### src/rtl/uart_pkg.sv
// Shared types and encodings for the configurable UART.
package uart_pkg;

  typedef enum logic [2:0] {
    IDLE,
    START,
    DATA,
    PARITY,
    STOP
  } state_t;

  localparam logic [1:0] PAR_NONE = 2'b00;
  localparam logic [1:0] PAR_EVEN = 2'b01;
  localparam logic [1:0] PAR_ODD  = 2'b10;

  localparam logic [1:0] LEN_5 = 2'b00;
  localparam logic [1:0] LEN_6 = 2'b01;
  localparam logic [1:0] LEN_7 = 2'b10;
  localparam logic [1:0] LEN_8 = 2'b11;

  // Number of data bits carried by a frame for a given length code.
  function automatic logic [3:0] bit_count(input logic [1:0] len);
    return 4'd5 + {2'b00, len};
  endfunction

endpackage

### src/rtl/uart_tx_cfg_if.sv
// Byte-push side of the UART transmitter: write strobe, data and FIFO status.
interface uart_tx_cfg_if #(
  parameter int FIFO_DEPTH = 4
);
  localparam int LW = $clog2(FIFO_DEPTH) + 1;

  logic          wr_en;
  logic [7:0]    wr_data;
  logic          full;
  logic          empty;
  logic [LW-1:0] level;
  logic          overflow;

  modport master (output wr_en, output wr_data,
                  input full, input empty, input level, input overflow);
  modport slave  (input wr_en, input wr_data,
                  output full, output empty, output level, output overflow);
endinterface

### src/rtl/uart_fifo.sv
// Synchronous byte FIFO with wrap-bit pointers and an overflow pulse.
module uart_fifo #(
  parameter int FIFO_DEPTH = 4
) (
  input  logic                            clk,
  input  logic                            reset,
  input  logic                            wr_en,
  input  logic [7:0]                      wr_data,
  input  logic                            rd_en,
  output logic [7:0]                      rd_data,
  output logic                            full,
  output logic                            empty,
  output logic [$clog2(FIFO_DEPTH):0]     level,
  output logic                            overflow
);
  localparam int AW = $clog2(FIFO_DEPTH);
  localparam logic [AW:0] DEPTH_L = (AW+1)'(FIFO_DEPTH);

  logic [7:0] mem [FIFO_DEPTH];
  logic [AW:0] wr_ptr;
  logic [AW:0] rd_ptr;
  logic push;
  logic pop;

  // A full FIFO rejects the push even when a pop happens in the same cycle.
  assign push    = wr_en && !full;
  assign pop     = rd_en && !empty;
  assign level   = wr_ptr - rd_ptr;
  assign full    = (level == DEPTH_L);
  assign empty   = (level == '0);
  assign rd_data = mem[rd_ptr[AW-1:0]];

  // Pointer and overflow-flag registers.
  always_ff @(posedge clk) begin
    if (reset) begin
      wr_ptr   <= '0;
      rd_ptr   <= '0;
      overflow <= 1'b0;
    end else begin
      if (push) wr_ptr <= wr_ptr + (AW+1)'(1);
      if (pop)  rd_ptr <= rd_ptr + (AW+1)'(1);
      overflow <= wr_en && full;
    end
  end

  // Byte storage; contents are don't-care once the pointers are cleared.
  always_ff @(posedge clk) begin
    if (push) mem[wr_ptr[AW-1:0]] <= wr_data;
  end

endmodule

### src/rtl/uart_tx_cfg.sv
// FIFO-buffered UART transmitter with per-frame baud, length, parity and stop config.
module uart_tx_cfg
  import uart_pkg::*;
#(
  parameter int FIFO_DEPTH = 4,
  parameter int DIV_WIDTH  = 16
) (
  input  logic                 clk,
  input  logic                 reset,
  input  logic                 tx_en,
  input  logic [DIV_WIDTH-1:0] cfg_div,
  input  logic [1:0]           cfg_bits,
  input  logic [1:0]           cfg_parity,
  input  logic                 cfg_stop2,
  output logic                 tx,
  output logic                 busy,
  uart_tx_cfg_if.slave         bus
);
  state_t               state, state_n;
  logic [DIV_WIDTH-1:0] cnt, cnt_n;
  logic [2:0]           bit_idx, bit_idx_n;
  logic                 stop_cnt, stop_n;
  logic                 tx_n;
  logic                 load;
  logic                 bit_end;
  logic [7:0]           head;
  logic [3:0]           n_bits;

  // Frame registers, captured when a byte is popped.
  logic [DIV_WIDTH-1:0] f_div;
  logic [2:0]           f_last;
  logic                 f_par_en;
  logic                 f_par_odd;
  logic                 f_stop2;
  logic [7:0]           f_data;
  logic                 par_acc, par_n;

  uart_fifo #(.FIFO_DEPTH(FIFO_DEPTH)) u_fifo (
    .clk      (clk),
    .reset    (reset),
    .wr_en    (bus.wr_en),
    .wr_data  (bus.wr_data),
    .rd_en    (load),
    .rd_data  (head),
    .full     (bus.full),
    .empty    (bus.empty),
    .level    (bus.level),
    .overflow (bus.overflow)
  );

  assign busy    = (state != IDLE);
  assign bit_end = (cnt == f_div - DIV_WIDTH'(1));
  assign n_bits  = bit_count(cfg_bits);

  // Control state: FSM, bit timer, bit index, stop counter and the registered line.
  always_ff @(posedge clk) begin
    if (reset) begin
      state    <= IDLE;
      cnt      <= '0;
      bit_idx  <= '0;
      stop_cnt <= 1'b0;
      tx       <= 1'b1;
    end else begin
      state    <= state_n;
      cnt      <= cnt_n;
      bit_idx  <= bit_idx_n;
      stop_cnt <= stop_n;
      tx       <= tx_n;
    end
  end

  // Latch frame config and data on pop; divisor 0 is stored as 1.
  always_ff @(posedge clk) begin
    if (load) begin
      f_div     <= (cfg_div == '0) ? DIV_WIDTH'(1) : cfg_div;
      f_last    <= 3'(n_bits - 4'd1);
      f_par_en  <= (cfg_parity == PAR_EVEN) || (cfg_parity == PAR_ODD);
      f_par_odd <= (cfg_parity == PAR_ODD);
      f_stop2   <= cfg_stop2;
      f_data    <= head;
    end
    par_acc <= par_n;
  end

  // Next-state, timer and line value for each frame phase.
  always_comb begin
    state_n   = state;
    cnt_n     = cnt;
    bit_idx_n = bit_idx;
    stop_n    = stop_cnt;
    tx_n      = tx;
    par_n     = par_acc;
    load      = 1'b0;

    if (state != IDLE) cnt_n = bit_end ? '0 : cnt + DIV_WIDTH'(1);

    case (state)
      IDLE: begin
        tx_n  = 1'b1;
        cnt_n = '0;
        if (tx_en && !bus.empty) begin
          load    = 1'b1;
          state_n = START;
          tx_n    = 1'b0;
        end
      end
      START: begin
        if (bit_end) begin
          state_n   = DATA;
          bit_idx_n = '0;
          tx_n      = f_data[0];
          par_n     = 1'b0;
        end
      end
      DATA: begin
        if (bit_end) begin
          par_n = par_acc ^ f_data[bit_idx];
          if (bit_idx == f_last) begin
            stop_n = 1'b0;
            if (f_par_en) begin
              state_n = PARITY;
              tx_n    = par_n ^ f_par_odd;
            end else begin
              state_n = STOP;
              tx_n    = 1'b1;
            end
          end else begin
            bit_idx_n = bit_idx + 3'd1;
            tx_n      = f_data[bit_idx + 3'd1];
          end
        end
      end
      PARITY: begin
        if (bit_end) begin
          state_n = STOP;
          stop_n  = 1'b0;
          tx_n    = 1'b1;
        end
      end
      STOP: begin
        if (bit_end) begin
          if (f_stop2 && !stop_cnt) begin
            stop_n = 1'b1;
          end else begin
            stop_n = 1'b0;
            if (tx_en && !bus.empty) begin
              load    = 1'b1;
              state_n = START;
              tx_n    = 1'b0;
            end else begin
              state_n = IDLE;
              tx_n    = 1'b1;
            end
          end
        end
      end
      default: begin
        state_n = IDLE;
        tx_n    = 1'b1;
      end
    endcase
  end

endmodule
### src/flat_wrapper.sv
// flat-port wrapper written by rule: the top's interface ports become plain ports
module uart_tx_cfg_flat import uart_pkg::*;
#(
  parameter int FIFO_DEPTH = 4,
  parameter int DIV_WIDTH  = 16
)
  (clk, reset, tx_en, cfg_div, cfg_bits, cfg_parity, cfg_stop2, tx, busy, bus_wr_en, bus_wr_data, bus_full, bus_empty, bus_level, bus_overflow);
  uart_tx_cfg_if #(.FIFO_DEPTH(FIFO_DEPTH)) bus_i ();
  input  logic clk;
  input  logic reset;
  input  logic tx_en;
  input  logic [DIV_WIDTH-1:0] cfg_div;
  input  logic [1:0] cfg_bits;
  input  logic [1:0] cfg_parity;
  input  logic cfg_stop2;
  output logic tx;
  output logic busy;
  input wire logic [$bits(bus_i.wr_en)-1:0] bus_wr_en;
  input wire logic [$bits(bus_i.wr_data)-1:0] bus_wr_data;
  output wire logic [$bits(bus_i.full)-1:0] bus_full;
  output wire logic [$bits(bus_i.empty)-1:0] bus_empty;
  output wire logic [$bits(bus_i.level)-1:0] bus_level;
  output wire logic [$bits(bus_i.overflow)-1:0] bus_overflow;
  assign bus_i.wr_en = bus_wr_en;
  assign bus_i.wr_data = bus_wr_data;
  assign bus_full = bus_i.full;
  assign bus_empty = bus_i.empty;
  assign bus_level = bus_i.level;
  assign bus_overflow = bus_i.overflow;
  uart_tx_cfg #(.FIFO_DEPTH(FIFO_DEPTH), .DIV_WIDTH(DIV_WIDTH)) u_core (.clk(clk), .reset(reset), .tx_en(tx_en), .cfg_div(cfg_div), .cfg_bits(cfg_bits), .cfg_parity(cfg_parity), .cfg_stop2(cfg_stop2), .tx(tx), .busy(busy), .bus(bus_i));
endmodule
### config.mk
export PLATFORM = asap7
export DESIGN_NAME = uart_tx_cfg_flat
export DESIGN_NICKNAME = d
export VERILOG_FILES = /design/src/rtl/uart_pkg.sv /design/src/rtl/uart_tx_cfg_if.sv /design/src/rtl/uart_fifo.sv /design/src/rtl/uart_tx_cfg.sv /design/src/flat_wrapper.sv
export SDC_FILE = /design/constraint.sdc
export NUM_CORES = 1
export LEC_CHECK = 0
export ABC_CLOCK_PERIOD_IN_PS = 420
export BUFFER_PORTS_ARGS = -buffer_cell BUFx2_ASAP7_75t_R
export CORE_AREA = 0.8 0.8 13.6 13.8
export CORNER = BC
export CTS_CLUSTER_SIZE = 25
export DETAILED_ROUTE_END_ITERATION = 7
export DIE_AREA = 0 0 14.4 14.6
export GPL_TIMING_DRIVEN = 0
export PLACE_DENSITY = 0.67
export SLEW_MARGIN = 15
export SYNTH_ARGS = -nofsm -noshare
export SYNTH_HDL_FRONTEND = slang
export SYNTH_SLANG_ARGS = --single-unit
### constraint.sdc
# times in ps, capacitances in fF
create_clock -name clk -period 420 [get_ports clk]
set_clock_uncertainty 15 [all_clocks]
set_input_delay 63 -clock clk [delete_from_list [all_inputs] [get_ports clk]]
set_output_delay 63 -clock clk [all_outputs]
set_load 1 [all_outputs]
==> run_results.csv <==
group,metric,value,unit
outcome,outcome,"complete, no violations",
floorplanning,fp-row-count,48,
sta,slew_headroom,74.1,%
yosys,synthAdderAreaFrac,0.285,%
sta,finalHoldViolCount,0,
routing,drcViolationCount,0,
routing,via_per_inst,6.68,
critical_path,crit_family,"buffers and inverters",
finish,antenna_cells_inserted,0,
clock_network,cts_resized,0,
global_routing,gr-total-overflow,0,
global_routing,grt_pass1_vias,4588,
critical_path,crit_buf_inv,6,
finish,area_growth,11.4,%
routing,vias,4666,
sta,worst_pin_slew,82.8,ps
critical_path,max_stage_delay,38,ps
critical_path,cp_max_fo,10,
yosys,synth_area_leader_cell,"DFFHQNx1",
floorplanning,die_w,14.4,um
sta,finalSetupViolations,0,
critical_path,cp-start-kind,"register",
yosys,synth_comb_area_leader,"simple AND/OR/NAND/NOR gates",
clock_network,cts_tree,"done",
finish,regArea,27.1,um2
routing,wl,1.25,mm
power,p_leak,0.0500,uW
yosys,avgSynthCellArea,0.131,um2
floorplanning,start_util,43.3,%
power,vdd_drop_max,4.10,mV
yosys,synth_xor_area_share,7.87,%
global_routing,grt_start_max_net_pins,19,
routing,wl_per_cell,1.79,um
routing,ant_nets,0,
critical_path,crit_required,342,ps
clock_network,ctsLongestPathBuffers,2,
yosys,syn_inst,547,
place,globalplace.congestion,0.553,
finish,nFillCells,865,
worst_hold_path,hold_path_class,"in -> reg",
yosys,syn_nets,581,
floorplanning,fp.dieArea,210,um2
yosys,ys_seq_elements,93,
floorplanning,io_pins,41,
global_routing,grt_use_total,7.62,%
place,hpwl,953,um
yosys,synth_top_area_share,37.9,%
place,io_buffers,39,
floorplanning,die_h,14.6,um
power,finalPower,1660,uW
sta,slew_violations,0,
global_routing,grt_pass1_wl,2.07,mm
clock_network,numCtsBuffers,9,
routing,drtPass1Iterations,3,
clock_network,root_buffer,"BUFx4",
routing,dr.first_iter.drc_count,46,
clock_network,hold_buffers,0,
yosys,synth_cell_types,31,
sta,timing.hold.ws,8.75,ps
sta,finalSetupTns,0,ps
clock_network,cts_setup_buffers,0,
clock_network,insertion_delay,51,ps
sta,fin_crit_sh,93.7,%
finish,layout-drive-gt1-share,36.0,%
critical_path,path_class,"reg -> out",
job,max_cap_viol_count,0,
clock_network,h-tree-depth,3,
critical_path,crit_chain,"BUFx2, BUFx2, INVx1, FAx1, XNOR2x2, XNOR2x2, INVx1, OR2x2, INVx1, BUFx2",
clock_network,clk_pin_slew,24,ps
yosys,yosysWarnings,1,
finish,multi_input_area,40.5,um2
yosys,synthesis.area,71.5,um2
finish,nets,631,
critical_path,end_kind,"output pin",
sta,fmax,2.54,GHz
critical_path,worstPathArrival,316,ps
power,p_per_area,20800,nW/um2
sta,fin_crit,394,ps
yosys,yosysSeqAreaShare,37.9,%
sta,rsz0062_at_grt,"no",
yosys,synth_compound_area_share,20.7,%
yosys,yosys.area_share.simple,27.7,%
critical_path,slowest_stage,"INVx1",
clock_network,cts.sinks,93,
floorplanning,core_area,165,um2
yosys,synth_area_leaders,"DFFHQNx1 38%, NAND2x1 7.1%, AO21x1 6.5%, OA21x2 5.1%, NOR2x1 4.8%",
cell usage after synthesis (all sizes together):
library cell,count
OR5,3
OA21,36
FA,1
OR4,4
AND4,6
AO32,1
BUF,28
NOR2,39
NAND3,2
OR3,15
AND5,6
AOI211,4
NAND2,58
AND3,33
XNOR2,22
INV,36
XOR2,13
OA31,1
OR2,20
NOR3,5
OAI21,22
OA211,20
AND2,21
AO21,53
AOI21,5
DFFHQN,93
final cells by class:
type                            instances  share of cell area [%]
Tap cell                               96                    3.52
Timing Repair Buffer                   39                    3.57
Sequential cell                        93                    34.1
Buffer                                 28                    2.95
Multi-Input combinational cell        390                    50.8
Clock buffer                           10                    1.70
Clock inverter                          6                    1.41
Inverter                               36                    1.98
where the power goes:
group / internal [uW] / total [uW] / switching (uW)
Sequential: 562 / 678 / 116
Combinational: 418 / 747 / 328
Clock: 97.5 / 234 / 137
Total: 1080 / 1660 / 582
worst register-to-register path: cells and delay by family, from the launching register on:
| family | cells | stage delay, ps |
|---|---|---|
| buffers and inverters | 5 | 131 |
| DFF | 1 | 38 |
| and+or+nand+nor | 3 | 58 |
| AOI/OAI and AO/OA | 2 | 42 |
| xor gates and xnor gates | 2 | 54 |
| adders and majority gates | 1 | 33 |
worst paths after layout:
kind,start,slack [ps],to,depth (start not counted)
hold / removal,reset,9,u_core.state[0],2
setup / recovery,u_core.u_fifo.rd_ptr[1],26,bus_empty,10
hold reg to reg,u_core.f_par_odd,25,u_core.f_par_odd,1
setup reg to reg,u_core.u_fifo.rd_ptr[1],41,u_core.f_data[6],13
cell usage in the layout, fill, tap and decap left out, types with 3 or more instances in the layout:
cell type  count
NAND2x1       58
AND5x1         4
OAI21x1       22
AOI21x1        5
OA211x2       20
AND3x1        33
AND2x2        21
NOR3x1         5
AOI211x1       4
AND4x1         6
OR2x2         20
XNOR2x2       21
BUFx3          3
OA21x2        36
NOR2x1        39
OR4x1          4
AO21x1        53
BUFx6f         3
BUFx4          9
XOR2x2        13
OR5x1          3
INVx1         36
OR3x1         15
BUFx2         60
DFFHQNx1      93
routing by layer:
metal | GRT usage (%) | vias to the layer above | wire [um]
M1 | - | 1947 | -
M2 | 17.2 | 2484 | 527
M3 | 14.9 | 192 | 587
M4 | 2.37 | 43 | 91
M5 | 2.77 | 0 | 43
M6 | 0 | 0 | 0
M7 | 0 | - | 0
flip-flops by register name, summed over array words and instances (netlist names):
| signal | count |
|---|---|
| u_core.bit_idx | 3 |
| u_core.stop_cnt | 1 |
| u_core.f_par_en | 1 |
| u_core.f_div | 16 |
| u_core.cnt | 16 |
| u_core.par_acc | 1 |
| u_core.f_data | 8 |
| u_core.u_fifo.mem | 32 |
| u_core.state | 3 |
| u_core.f_stop2 | 1 |
| u_core.f_last | 2 |
| u_core.u_fifo.wr_ptr | 3 |
| u_core.tx | 1 |
| u_core.u_fifo.rd_ptr | 3 |
| u_core.f_par_odd | 1 |
| u_core.u_fifo.overflow | 1 |
per-stage QoR:
step | instance area, um2 | setup WS, ps | std cells | utilization, %
after floorplan | 71.5 | 74.1 | 547 | -
after global placement | 77.2 | 42.0 | 682 | 46.7
after detailed placement | 77.2 | 39.7 | 682 | 46.7
after CTS | 79.6 | 22.1 | 698 | 48.2
after global routing | 79.6 | 9.82 | 698 | 48.2
final | 79.6 | 26.4 | 698 | 48.2
cell families (layout without fill, tap and decap cells):
group	after synthesis	count (layout)
AOI/OAI and AO/OA	142	142
and+or+nand+nor	212	212
buffers and inverters	64	119
xor gates and xnor gates	35	35
DFF	93	93
adders and majority gates	1	1
(Power assumes the default switching activity.)
